**src/rtl/alu_pkg.sv**
```systemverilog
// Shared definitions for the shared-ALU sequencer: ALU select codes, width defaults, FSM encoding.
package alu_pkg;

    localparam int unsigned DEF_DATA_W = 8;
    localparam int unsigned DEF_SEL_W  = 3;

    // ALU select codes; 3'b100..3'b111 are passed through and yield 0 from the ALU
    localparam logic [2:0] ALU_FWD = 3'b000;
    localparam logic [2:0] ALU_ADD = 3'b001;
    localparam logic [2:0] ALU_AND = 3'b010;
    localparam logic [2:0] ALU_OR  = 3'b011;

    // Sequencer state encoding
    localparam logic [1:0] ST_IDLE = 2'd0;
    localparam logic [1:0] ST_EXEC = 2'd1;
    localparam logic [1:0] ST_RESP = 2'd2;

    // One ALU operation as presented by a requester
    typedef struct packed {
        logic [DEF_SEL_W-1:0]  sel;
        logic [DEF_DATA_W-1:0] a;
        logic [DEF_DATA_W-1:0] b;
    } alu_op_t;

endpackage

```
**src/rtl/rr_arb2.sv**
```systemverilog
// Two-way round-robin arbiter: grants the requester that was not served last when both are valid.
module rr_arb2 (
    input  logic clk,
    input  logic reset,
    input  logic valid0,
    input  logic valid1,
    input  logic update,
    input  logic update_id,
    output logic grant_valid_c,
    output logic grant_c
);

    logic last_grant;

    // Remember who completed last; reset value 1 lets requester 0 win the first contest
    always_ff @(posedge clk or posedge reset) begin
        if (reset) begin
            last_grant <= 1'b1;
        end else if (update) begin
            last_grant <= update_id;
        end
    end

    // Grant selection from the valid pair and the round-robin pointer
    always_comb begin
        grant_valid_c = valid0 | valid1;
        grant_c       = 1'b0;
        if (valid0 && valid1) begin
            grant_c = ~last_grant;
        end else if (valid1) begin
            grant_c = 1'b1;
        end
    end

endmodule

```
**src/rtl/alu_share_ctrl.sv**
```systemverilog
// Shares one ALU between two requesters: accept, hold operands for ALU_LAT cycles, return result.
module alu_share_ctrl
    import alu_pkg::*;
#(
    parameter int unsigned DATA_W  = DEF_DATA_W,
    parameter int unsigned SEL_W   = DEF_SEL_W,
    parameter int unsigned ALU_LAT = 2
) (
    input  logic              clk,
    input  logic              reset,
    input  logic              req0_valid,
    output logic              req0_ready,
    input  logic [SEL_W-1:0]  req0_sel,
    input  logic [DATA_W-1:0] req0_a,
    input  logic [DATA_W-1:0] req0_b,
    output logic              rsp0_valid,
    input  logic              rsp0_ready,
    output logic [DATA_W-1:0] rsp0_data,
    input  logic              req1_valid,
    output logic              req1_ready,
    input  logic [SEL_W-1:0]  req1_sel,
    input  logic [DATA_W-1:0] req1_a,
    input  logic [DATA_W-1:0] req1_b,
    output logic              rsp1_valid,
    input  logic              rsp1_ready,
    output logic [DATA_W-1:0] rsp1_data,
    output logic [DATA_W-1:0] alu_data1,
    output logic [DATA_W-1:0] alu_data2,
    output logic [SEL_W-1:0]  alu_select,
    input  logic [DATA_W-1:0] alu_result,
    output logic              busy
);

    localparam int unsigned CNT_W = 4;

    logic [1:0]       state;
    logic [1:0]       state_next;
    logic [CNT_W-1:0] count;
    logic             owner;
    logic             grant_valid_c;
    logic             grant_c;
    logic             accept_c;
    logic             sample_c;
    logic             done_c;
    logic             rsp_ready_own_c;

    rr_arb2 u_arb (
        .clk           (clk),
        .reset         (reset),
        .valid0        (req0_valid),
        .valid1        (req1_valid),
        .update        (done_c),
        .update_id     (owner),
        .grant_valid_c (grant_valid_c),
        .grant_c       (grant_c)
    );

    // State register; busy is registered from the next state so it tracks state exactly
    always_ff @(posedge clk or posedge reset) begin
        if (reset) begin
            state <= ST_IDLE;
            busy  <= 1'b0;
        end else begin
            state <= state_next;
            busy  <= (state_next != ST_IDLE);
        end
    end

    // Next-state logic, handshake strobes and request-side ready
    always_comb begin
        state_next      = state;
        accept_c        = 1'b0;
        sample_c        = 1'b0;
        done_c          = 1'b0;
        req0_ready      = 1'b0;
        req1_ready      = 1'b0;
        rsp_ready_own_c = owner ? rsp1_ready : rsp0_ready;
        case (state)
            ST_IDLE: begin
                req0_ready = grant_valid_c && !grant_c;
                req1_ready = grant_valid_c && grant_c;
                if (grant_valid_c) begin
                    accept_c   = 1'b1;
                    state_next = ST_EXEC;
                end
            end
            ST_EXEC: begin
                if (count == '0) begin
                    sample_c   = 1'b1;
                    state_next = ST_RESP;
                end
            end
            ST_RESP: begin
                if (rsp_ready_own_c) begin
                    done_c     = 1'b1;
                    state_next = ST_IDLE;
                end
            end
            default: state_next = ST_IDLE;
        endcase
    end

    // Operand capture, settle counter, result capture and response valid flags
    always_ff @(posedge clk or posedge reset) begin
        if (reset) begin
            alu_select <= '0;
            alu_data1  <= '0;
            alu_data2  <= '0;
            owner      <= 1'b0;
            count      <= '0;
            rsp0_data  <= '0;
            rsp1_data  <= '0;
            rsp0_valid <= 1'b0;
            rsp1_valid <= 1'b0;
        end else begin
            if (accept_c) begin
                alu_select <= grant_c ? req1_sel : req0_sel;
                alu_data1  <= grant_c ? req1_a : req0_a;
                alu_data2  <= grant_c ? req1_b : req0_b;
                owner      <= grant_c;
                count      <= CNT_W'(ALU_LAT - 1);
            end
            if (state == ST_EXEC && count != '0) begin
                count <= count - CNT_W'(1);
            end
            if (sample_c) begin
                if (owner) begin
                    rsp1_data  <= alu_result;
                    rsp1_valid <= 1'b1;
                end else begin
                    rsp0_data  <= alu_result;
                    rsp0_valid <= 1'b1;
                end
            end
            if (done_c) begin
                rsp0_valid <= 1'b0;
                rsp1_valid <= 1'b0;
            end
        end
    end

endmodule

```
**config.mk**
```make
export PLATFORM = ihp-sg13g2
export DESIGN_NAME = alu_share_ctrl
export DESIGN_NICKNAME = d
export VERILOG_FILES = /design/src/rtl/alu_pkg.sv /design/src/rtl/rr_arb2.sv /design/src/rtl/alu_share_ctrl.sv
export SDC_FILE = /design/constraint.sdc
export NUM_CORES = 1
export LEC_CHECK = 0
export BUFFER_PORTS_ARGS = -buffer_cell sg13g2_buf_2
export CAP_MARGIN = 25
export CORE_UTILIZATION = 39
export CTS_BUF_LIST = sg13g2_buf_4
export DETAILED_ROUTE_END_ITERATION = 8
export PLACE_DENSITY = 0.71
export SYNTH_ARGS = -nofsm -noshare
export SYNTH_HDL_FRONTEND = slang
export SYNTH_SLANG_ARGS = --single-unit
```
**constraint.sdc**
```tcl
create_clock -name clk -period 1.4 [get_ports clk]
set_input_delay 0.28 -clock clk [delete_from_list [all_inputs] [get_ports clk]]
set_output_delay 0.28 -clock clk [all_outputs]
set_load 0.01 [all_outputs]
```
* Word level (Yosys, flattened, before mapping)
Index checks and enable logic that the tools add are counted.
** Storage, ports and cells
- Register bits :: 46
- Bits of input ports :: 52
** Operators by class
- $add $sub $neg :: 1
- Equality and inequality tests :: 3
- Multiplexer cells :: 26
- Bitwise logic cells :: 3
- Reductions and logical operators :: 16
** Operators with widths (count)
- 1-bit two-way mux :: 17
- 8-bit two-way mux :: 2
- 4-bit two-way mux :: 2
- 2-bit AND reduction :: 4
- 2-bit nonzero test :: 4
- 2-bit two-way mux :: 3
- 2-bit one-hot mux with 3 select lines :: 1
- 1-bit logical AND :: 4
- 4-bit zero test :: 1
- 4-bit nonzero test :: 1
- 4-bit by 1-bit subtractor with 4-bit output (second input constant) :: 1
- 3-bit two-way mux :: 1
- 2-bit by 1-bit equality test with 1-bit output (second input constant) :: 1
- 2-bit equality test (second input constant) :: 1
- 2-bit zero test :: 1
- 2-bit by 1-bit inequality test with 1-bit output (second input constant) :: 1
- 1-bit inverter :: 2
- 1-bit zero test :: 1
- 1-bit OR :: 1

* Longest topological paths before layout
Gate-level depths: netlist of the first run.
- Word-level depth :: 5
- Gate-level depth with buffers :: 5
- Gate-level depth less buffers :: 4

* By module
From an unflattened synthesis of the first run, not the netlist that was laid out.
** Unflattened totals
- Cell total of the unflattened synthesis :: 154
- Area total of the unflattened synthesis :: 3746.7 µm²
** By module, submodules not included
- alu_share_ctrl :: instances 1, cells each 147, area an instance 3648.7 µm², sequential area each 2204.5 µm²
- rr_arb2 :: instances 1, cells each 7, area an instance 98.0 µm², sequential area each 49.0 µm²

* Least setup slack after synthesis of the first run
No wires, ideal clock.
- Path kind :: input -> output
- Start :: input req0_valid
- End :: output req0_ready
- Arrival time :: 0.723 ns
- Required time :: 1.120 ns
- Slack :: 0.397 ns
- Cell stages on the path :: 4
- Path buffers :: 1
- Path through :: o21ai_1 -> buf_2 -> nand2b_2 -> inv_1
** On the way
- Word-level cells in the longest chain between the ends :: 5
** RTL lines
- start, declared :: line alu_share_ctrl.sv:11 : input logic req0_valid,
- 1-bit logical AND :: line rr_arb2.sv:28 : if (valid0 && valid1) begin
- 1-bit two-way mux :: line rr_arb2.sv:28
- 1-bit zero test :: line alu_share_ctrl.sv:80 : req0_ready = grant_valid_c && !grant_c;
- 1-bit logical AND (*) :: line alu_share_ctrl.sv:80
- 1-bit two-way mux (*) :: line alu_share_ctrl.sv:78 : case (state)
- end, declared :: line alu_share_ctrl.sv:12 : output logic req0_ready,
Every way passes the cells marked *; elsewhere a longest branch is shown, timed or not.

* Worst setup path in the final report of the first run
- Start :: register state[0]
- End :: output req0_ready
** On the way
- Word-level cells in the longest chain between the ends :: 2
** RTL lines
- start, declared :: line alu_share_ctrl.sv:36 : logic [1:0] state;
- start signal, assigned :: line alu_share_ctrl.sv:64 : state <= state_next;
- 2-bit zero test :: line alu_share_ctrl.sv:78
- 1-bit two-way mux :: line alu_share_ctrl.sv:78
Every way passes these cells.

==> impl_metrics.env, run 1 <==
export IMPL_worst_pin_slew_ns=0.206
export IMPL_cts_setup_buffers=0
export IMPL_finalMaxSlewViolations=0
export IMPL_path_cells="nor2_1 -> o21ai_1 -> nand2b_2 -> inv_1 -> buf_2"
export IMPL_post_cts_resized=0
export IMPL_fmax_mhz=808
export IMPL_clock_skew_ns=0.00405
export IMPL_place_ws_ns=0.264
export IMPL_start_util=0.402
export IMPL_powerDensity_nw_per_um2=1010
export IMPL_period_needed_ns=1.24
export IMPL_crit_arrival_ns=0.96
export IMPL_diodes=0
export IMPL_irDropWorstVdd_uv=9320
export IMPL_ys_seq_elements=46
export IMPL_syn_nets=241
export IMPL_gp_congestion=0.533
export IMPL_wl_per_cell_um=25.3
export IMPL_area_delta_synth_final_pct=31.8
export IMPL_cts_root_buf="buf_4"
export IMPL_yosysWarnings=1
export IMPL_nWellTaps=0
export IMPL_grt_usage=0.0641
export IMPL_io_pins=92
export IMPL_first_global_vias=1770
export IMPL_grt_max_degree=9
export IMPL_final_seq_area_um2=2250
export IMPL_yosys_area_top_type="dfrbpq_1"
export IMPL_cp_required_ns=1.12
export IMPL_fin_util=0.529
export IMPL_max_slew_margin=0.918
export IMPL_wirelength_mm=7.86
export IMPL_drive_above_1_share=0.365
export IMPL_setup_slack_ns=0.163
export IMPL_dr_pass1_iters=4
export IMPL_fin_crit_sh=0.884
export IMPL_cpPeakStageDelay_ns=0.20
export IMPL_synth_top_area_share=0.619
export IMPL_dp_cells=293
export IMPL_start_kind="flip-flop"
export IMPL_die_w_um=132
export IMPL_crit_path_end_kind="output pin"
export IMPL_setup_tns_final_ns=0
export IMPL_clk_path_buf_depth=2
export IMPL_num_vias=1700
export IMPL_cts_buffers=9
export IMPL_grt_overflow=0
export IMPL_nets=362
export IMPL_setup_violations=0
export IMPL_grt_pass1_wl_mm=12.0
export IMPL_synth_area_um2=3640
export IMPL_crit_type="flip-flop to output pin"
export IMPL_die_h_um=132
export IMPL_vias_per_cell=5.48
export IMPL_cpMaxStageDelayCell="dfrbpq_1"
export IMPL_htree_num_levels=3
export IMPL_antenna_found_initial=0
export IMPL_drtIter0Drc=99
export IMPL_synth_seq_area_share=0.619
export IMPL_run_status="finished clean"
export IMPL_clk_pin_slew_ns=0.04
export IMPL_rsz0062_at_grt="false"
export IMPL_cts_tree="done"
export IMPL_stdcell_area_um2=4800
export IMPL_die_area_um2=17300
export IMPL_ys_types=24
export IMPL_critPathMaxFanout=8
export IMPL_core_um2=9070
export IMPL_finalNonFillerCells=310
export IMPL_yosys_top_cells_area="dfrbpq_1 62%, mux2_1 8.0%, a22oi_1 5.7%, o21ai_1 4.0%, a21oi_1 3.7%"
export IMPL_critical_path_buf_inv_count=2
export IMPL_syn_avg_cell_area_um2=19.3
export IMPL_syn_inst=189
export IMPL_cp_top_family="simple AND/OR/NAND/NOR gates"
export IMPL_maxCapViolCount=0
export IMPL_cts_hold_buf=0
export IMPL_leakagePower_uw=0.292
export IMPL_io_buffers=91
export IMPL_multiInputGateArea_um2=1210
export IMPL_place_area_um2=4620
export IMPL_fill_cells=537
export IMPL_min_path_type="input port to flip-flop"
export IMPL_hold_viol_final=0
export IMPL_numClockSinks=46
export IMPL_rows=25
export IMPL_clk_latency_ns=0.23
export IMPL_ant_nets=0
export IMPL_drv_fanout=0
export IMPL_drcViolationCount=0
export IMPL_hpwl_mm=6.39
==> routing by layer <==
metal   GRT usage  vias to the layer above  share of wire  wire [um]
Metal3     0.0880                       20           0.38       3000
Metal1          -                      925              -          -
Metal2      0.180                      755           0.61       4780
Metal5          0                        -              0          0
Metal4   0.000544                        0         0.0097         76
==> worst paths after layout <==
check	from	endpoint	slack (ns)	cells after the start
min reg2reg	alu_select[0]$_DFFE_PP0P_	alu_select[0]$_DFFE_PP0P_	0.30	2
min	req0_sel[0]	alu_select[0]$_DFFE_PP0P_	0.22	3
max reg2reg	count[0]$_DFFE_PP0P_	rsp1_data[4]$_DFFE_PP0P_	0.31	5
max	state[0]$_DFF_PP0_	req0_ready	0.16	5
max in group asynchronous	reset	rsp0_data[1]$_DFFE_PP0P_	0.70	4
min in group asynchronous	reset	rsp1_data[4]$_DFFE_PP0P_	0.42	2
==> logic make-up (layout without fill, tap and decap cells) <==
| family | Yosys count | count (layout) | synth area share |
|---|---|---|---|
| DFF | 46 | 46 | 0.619 |
| muxes | 17 | 17 | 0.0852 |
| buffers and inverters | 30 | 151 | 0.0488 |
| and+or+nand+nor | 45 | 45 | 0.110 |
| AOI/OAI and AO/OA | 51 | 51 | 0.137 |
==> layout make-up <==
class                   instances  share of cell area
repair buffers                117               0.223
flip-flops and latches         46               0.469
inverters                      23              0.0261
clock inverters                 2             0.00227
multi-input cells             113               0.252
clock buffers                   9              0.0272
==> report_power, final <==
group          total (uW)  switching [uW]  internal (uW)
Combinational        1510             737            774
Clock                 507             266            240
Sequential           2810             207           2610
==> flip-flops by register name (all words and copies together) (netlist names), 2 cells and up <==
name        cells
alu_data1       8
alu_data2       8
rsp1_data       8
alu_select      3
rsp0_data       8
count           4
state           2
==> worst register-to-register path: cells and delay by family (launching register included) <==
family,cells,stage delay (ns)
buffers and inverters,1,0.16
flip-flops,1,0.24
multiplexers,1,0.19
AND/OR/NAND/NOR,3,0.38
==> synthesized netlist by cell type <==
cell type,count
dfrbpq_1,46
inv_1,23
a22oi_1,19
mux2_1,16
nand2_1,16
o21ai_1,16
a21oi_1,15
nand2b_1,7
buf_1,6
nor2_1,6
nand3_1,3
nor2b_1,3
nor2_2,2
a21o_1,1
and2_1,1
and3_1,1
buf_2,1
mux2_2,1
nand2_2,1
nand2b_2,1
nand3b_1,1
nor4_1,1
nor4_2,1
or2_1,1
==> placed cells by master (no fill, tap or decap), types with 3 or more instances in the layout <==
| cell type | count |
|---|---|
| buf_2 | 95 |
| dfrbpq_1 | 46 |
| inv_1 | 25 |
| a22oi_1 | 19 |
| buf_1 | 19 |
| o21ai_1 | 16 |
| nand2_1 | 16 |
| mux2_1 | 16 |
| a21oi_1 | 15 |
| buf_4 | 9 |
| nand2b_1 | 7 |
| nor2_1 | 6 |
| nor2b_1 | 3 |
| nand3_1 | 3 |
| buf_8 | 3 |
==> per-stage QoR <==
stage | hold slack, ns | total power, uW
after floorplan | 0.275 | 3630
after global placement | 0.287 | 4310
after detailed placement | 0.288 | 4340
after CTS | 0.205 | 4850
after global routing | 0.195 | 5110
final | 0.216 | 4830
Note: power is estimated with default switching activity, not from simulation.
==> run 2, diff against run 1 <==
--- a/config.mk
+++ b/config.mk
@@ -7,10 +7,10 @@
 export LEC_CHECK = 0
 export BUFFER_PORTS_ARGS = -buffer_cell sg13g2_buf_2
 export CAP_MARGIN = 25
-export CORE_UTILIZATION = 39
+export CORE_UTILIZATION = 35
 export CTS_BUF_LIST = sg13g2_buf_4
 export DETAILED_ROUTE_END_ITERATION = 8
-export PLACE_DENSITY = 0.71
+export PLACE_DENSITY = 0.65
 export SYNTH_ARGS = -nofsm -noshare
 export SYNTH_HDL_FRONTEND = slang
 export SYNTH_SLANG_ARGS = --single-unit
==> run 2 against run 1 <==
  * Combinational power barely moved
  * Sequential share of layout area increased by 0.54 points
  * Global-route usage decreased by 0.52 points
  * Critical path depth is the same
  * Clock skew about the same
  * Worst hold slack improved by 0.0079 ns
  * Wire length grew 1.5%
  * Non-clock buffer count shrank 6
  * Clock power increased by 2%
  * Sequential power is essentially flat
  * Flip-flop and latch count unchanged
  * Largest cell class unchanged
==> impl_metrics.env, run 2 (synthesized netlist as in run 1, its figures left out) <==
export IMPL_pwr_share_clk=0.107
export IMPL_htree_num_levels=3
export IMPL_drcViolationCount=0
export IMPL_fin_crit_sh=0.896
export IMPL_core_um2=10000
export IMPL_drtIter0Drc=53
export IMPL_final_common_cell="buf_2"
export IMPL_gp_congestion=0.540
export IMPL_cp_required_ns=1.12
export IMPL_drive_above_1_share=0.378
export IMPL_wirelength_mm=7.97
export IMPL_period_needed_ns=1.25
export IMPL_start_kind="flip-flop"
export IMPL_cts_hold_buf=0
export IMPL_irDropWorstVdd_uv=13100
export IMPL_post_cts_resized=0
export IMPL_cts_root_buf="buf_4"
export IMPL_grt_usage=0.0589
export IMPL_nets=356
export IMPL_fmax_mhz=797
export IMPL_final_cell_mix="98 x buf_2, 46 x dfrbpq_1, 25 x inv_1, 19 x a22oi_1"
export IMPL_cts_buffers=9
export IMPL_comb_power_share=0.311
export IMPL_leakagePower_uw=0.353
export IMPL_setup_violations=0
export IMPL_rsz0062_at_grt="false"
export IMPL_dr_pass1_iters=4
export IMPL_dp_cells=293
export IMPL_clk_pin_slew_ns=0.05
export IMPL_finalMaxSlewViolations=0
export IMPL_min_path_type="input port to flip-flop"
export IMPL_clk_latency_ns=0.22
export IMPL_cts_setup_buffers=0
export IMPL_crit_arrival_ns=0.97
export IMPL_area_delta_synth_final_pct=30.3
export IMPL_switching_power_uw=1220
export IMPL_clk_path_buf_depth=2
export IMPL_critPathMaxFanout=6
export IMPL_io_pins=92
export IMPL_swShare=0.251
export IMPL_numClockSinks=46
export IMPL_die_area_um2=18800
export IMPL_maxCapViolCount=0
export IMPL_grt_pass1_wl_mm=12.3
export IMPL_cts_tree="done"
export IMPL_rows=26
export IMPL_drv_fanout=0
export IMPL_run_status="finished clean"
export IMPL_fin_util=0.475
export IMPL_first_global_vias=1817
export IMPL_io_buffers=91
export IMPL_die_w_um=137
export IMPL_p_int_uw=3620
export IMPL_worst_pin_slew_ns=0.259
export IMPL_hpwl_mm=6.52
export IMPL_clock_skew_ns=0.00390
export IMPL_ant_nets=0
export IMPL_sequentialPowerShare=0.582
export IMPL_hold_viol_final=0
export IMPL_max_slew_margin=0.897
export IMPL_die_h_um=137
export IMPL_antenna_found_initial=0
export IMPL_vias_per_cell=5.41
export IMPL_start_util=0.364
export IMPL_powerDensity_nw_per_um2=1020
export IMPL_grt_max_degree=9
export IMPL_crit_type="flip-flop to output pin"
export IMPL_nWellTaps=0
export IMPL_crit_path_end_kind="output pin"
export IMPL_finalNonFillerCells=304
export IMPL_num_vias=1646
export IMPL_grt_overflow=0
export IMPL_wl_per_cell_um=26.2
export IMPL_setup_tns_final_ns=0
export IMPL_diodes=0
## run 2: worst max-delay path, cell delays in order, from the launching register on
cell      delay (ns)
dfrbpq_1        0.20
nor2_1          0.11
o21ai_1         0.17
nand2b_2        0.15
inv_1           0.04
buf_2           0.08
## run 2: worst paths after layout
check                                         startpoint                       end  slack, ns  depth (start not counted)
worst max register to register      count[0]$_DFFE_PP0P_  rsp0_data[7]$_DFFE_PP0P_       0.28                          5
min in group asynchronous                          reset  rsp0_data[7]$_DFFE_PP0P_       0.43                          2
worst min register to register  alu_data1[7]$_DFFE_PP0P_  alu_data1[7]$_DFFE_PP0P_       0.30                          2
max in group asynchronous                          reset  rsp0_data[0]$_DFFE_PP0P_       0.66                          3
worst min-delay path                           req0_a[7]  alu_data1[7]$_DFFE_PP0P_       0.22                          3
worst max-delay path                  state[0]$_DFF_PP0_                req0_ready       0.15                          5
## run 2: stage by stage
stage	worst slack, ns	power (uW)	hold slack, ns	instance area [um^2]
after floorplan	0.109	3630	0.275	3640
after global placement	0.257	4350	0.289	4610
after detailed placement	0.228	4380	0.289	4610
after CTS	0.119	4890	0.213	4750
after global routing	0.0390	5110	0.203	4750
final	0.145	4840	0.224	4750
## run 2: cell type report
type / instances / area (um^2)
Fill cell: 606 / 5250
Sequential cell: 46 / 2250
Multi-Input combinational cell: 113 / 1210
Timing Repair Buffer: 111 / 1020
Clock buffer: 9 / 131
Inverter: 23 / 125
Clock inverter: 2 / 10.9
## run 2: layer usage
metal	vias to the layer above	GRT usage	routed length, um
Metal4	0	0	64
Metal5	-	0	0
Metal3	12	0.0836	3150
Metal2	722	0.162	4750
Metal1	912	-	-
## run 2: power by group through the flow
stage	registers, uW	logic (uW)	clock network (uW)
6_report	2820	1510	516
3_5_place_dp	2840	1540	0
4_1_cts	2830	1540	528
2_1_floorplan	2910	720	0
3_3_place_gp	2840	1520	0
5_1_grt	2870	1670	574
==> run 3, diff against run 2 <==
--- a/config.mk
+++ b/config.mk
@@ -8,7 +8,7 @@
 export BUFFER_PORTS_ARGS = -buffer_cell sg13g2_buf_2
 export CAP_MARGIN = 25
 export CORE_UTILIZATION = 35
-export CTS_BUF_LIST = sg13g2_buf_4
+export CTS_BUF_LIST = sg13g2_buf_16
 export DETAILED_ROUTE_END_ITERATION = 8
 export PLACE_DENSITY = 0.65
 export SYNTH_ARGS = -nofsm -noshare
==> run 3 against run 2 <==
  * Power is 17% higher
  * Worst hold slack improved by 0.069 ns
  * Largest cell class unchanged
  * Sequential share of layout area is 2.6 points lower
  * Design area rose by 5.8%
  * Combinational power about the same
  * Critical path depth stayed put
  * Utilization increased by 2.8 points
  * Highest routed layer unchanged
==> impl_metrics.env, run 3 (synthesized netlist as in run 1, its figures left out) <==
export IMPL_drcViolationCount=0
export IMPL_start_kind="flip-flop"
export IMPL_leakagePower_uw=0.347
export IMPL_stdcell_area_um2=5030
export IMPL_setup_violations=0
export IMPL_grt_overflow=0
export IMPL_htree_num_levels=3
export IMPL_powerDensity_nw_per_um2=1130
export IMPL_min_path_type="flip-flop to flip-flop"
export IMPL_cts_hold_buf=0
export IMPL_cp_required_ns=1.12
export IMPL_nWellTaps=0
export IMPL_irDropWorstVdd_uv=9160
export IMPL_grt_max_degree=9
export IMPL_setup_tns_final_ns=0
export IMPL_crit_path_end_kind="output pin"
export IMPL_wirelength_mm=8.03
export IMPL_cts_tree="done"
export IMPL_fill_cells=577
export IMPL_period_needed_ns=1.21
export IMPL_cts_setup_buffers=0
export IMPL_grt_usage=0.0598
export IMPL_rsz0062_at_grt="false"
export IMPL_num_vias=1658
export IMPL_drive_above_1_share=0.378
export IMPL_numClockSinks=46
export IMPL_die_w_um=137
export IMPL_drtIter0Drc=66
export IMPL_fmax_mhz=829
export IMPL_crit_type="flip-flop to output pin"
export IMPL_area_delta_synth_final_pct=37.9
export IMPL_io_pins=92
export IMPL_hpwl_mm=6.52
export IMPL_final_cell_mix="98 x buf_2, 46 x dfrbpq_1, 25 x inv_1, 19 x a22oi_1"
export IMPL_vias_per_cell=5.45
export IMPL_die_h_um=137
export IMPL_ant_nets=0
export IMPL_post_cts_resized=0
export IMPL_dr_pass1_iters=4
export IMPL_clk_latency_ns=0.16
export IMPL_first_global_vias=1830
export IMPL_rows=26
export IMPL_diodes=0
export IMPL_run_status="finished clean"
export IMPL_finalMaxSlewViolations=0
export IMPL_hold_viol_final=0
export IMPL_crit_arrival_ns=0.93
export IMPL_cts_root_buf="buf_16"
export IMPL_clk_pin_slew_ns=0.02
export IMPL_max_slew_margin=0.885
export IMPL_clk_path_buf_depth=2
export IMPL_place_area_um2=4610
export IMPL_final_common_cell="buf_2"
export IMPL_nets=356
export IMPL_critPathMaxFanout=6
export IMPL_worst_pin_slew_ns=0.289
export IMPL_drv_fanout=0
export IMPL_fin_crit_sh=0.862
export IMPL_core_um2=10000
export IMPL_holdWs_ns=0.293
export IMPL_cts_buffers=9
export IMPL_gp_congestion=0.540
export IMPL_clock_skew_ns=0.00147
export IMPL_antenna_found_initial=0
export IMPL_die_area_um2=18800
export IMPL_start_util=0.364
export IMPL_wl_per_cell_um=26.4
export IMPL_io_buffers=91
export IMPL_grt_pass1_wl_mm=12.4
export IMPL_maxCapViolCount=0
## run 3: changes by cell type in the layout (fill, tap and decap cells not counted)
cell    previous run  this run
buf_16             0         9
buf_4              9         0
## run 3: cell type report
class	instances	area (um^2)	area share
Clock buffer	9	408	0.0812
Clock inverter	2	10.9	0.00217
Inverter	23	125	0.0249
Multi-Input combinational cell	113	1210	0.241
Sequential cell	46	2250	0.448
Timing Repair Buffer	111	1020	0.202
## run 3: stage by stage
step                total power, uW  setup slack, ns   util  cells
finish                         5660            0.193  0.503    304
global route                   5940            0.110  0.503    304
CTS                            5720            0.181  0.503    304
detailed placement             4380            0.228  0.461    293
global placement               4350            0.257  0.461    293
floorplan                      3630            0.109      -    189
## run 3: final timing paths
path | startpoint | to | slack (ns) | depth (start not counted)
setup / recovery | state[0]$_DFF_PP0_ | req0_ready | 0.19 | 5
min in group asynchronous | reset | rsp1_data[6]$_DFFE_PP0P_ | 0.50 | 2
max in group asynchronous | reset | rsp1_data[0]$_DFFE_PP0P_ | 0.59 | 3
setup reg to reg | count[0]$_DFFE_PP0P_ | rsp1_data[7]$_DFFE_PP0P_ | 0.27 | 5
hold reg to reg | alu_data1[7]$_DFFE_PP0P_ | alu_data1[7]$_DFFE_PP0P_ | 0.29 | 2
hold / removal | alu_data1[7]$_DFFE_PP0P_ | alu_data1[7]$_DFFE_PP0P_ | 0.29 | 2
## run 3: worst max-delay path: stages, from the launching register on
cell	delay, ns
dfrbpq_1	0.19
nor2_1	0.11
o21ai_1	0.18
nand2b_2	0.16
inv_1	0.04
buf_2	0.08
## run 3: routing by layer
layer | global-route usage | wire [um]
Metal5 | 0 | 0
Metal4 | 0 | 56
Metal3 | 0.0827 | 3140
Metal2 | 0.167 | 4840
## run 3: power breakdown
part,switching [uW],internal [uW]
Clock,388,937
Combinational,733,778
Sequential,213,2620
Total,1330,4330
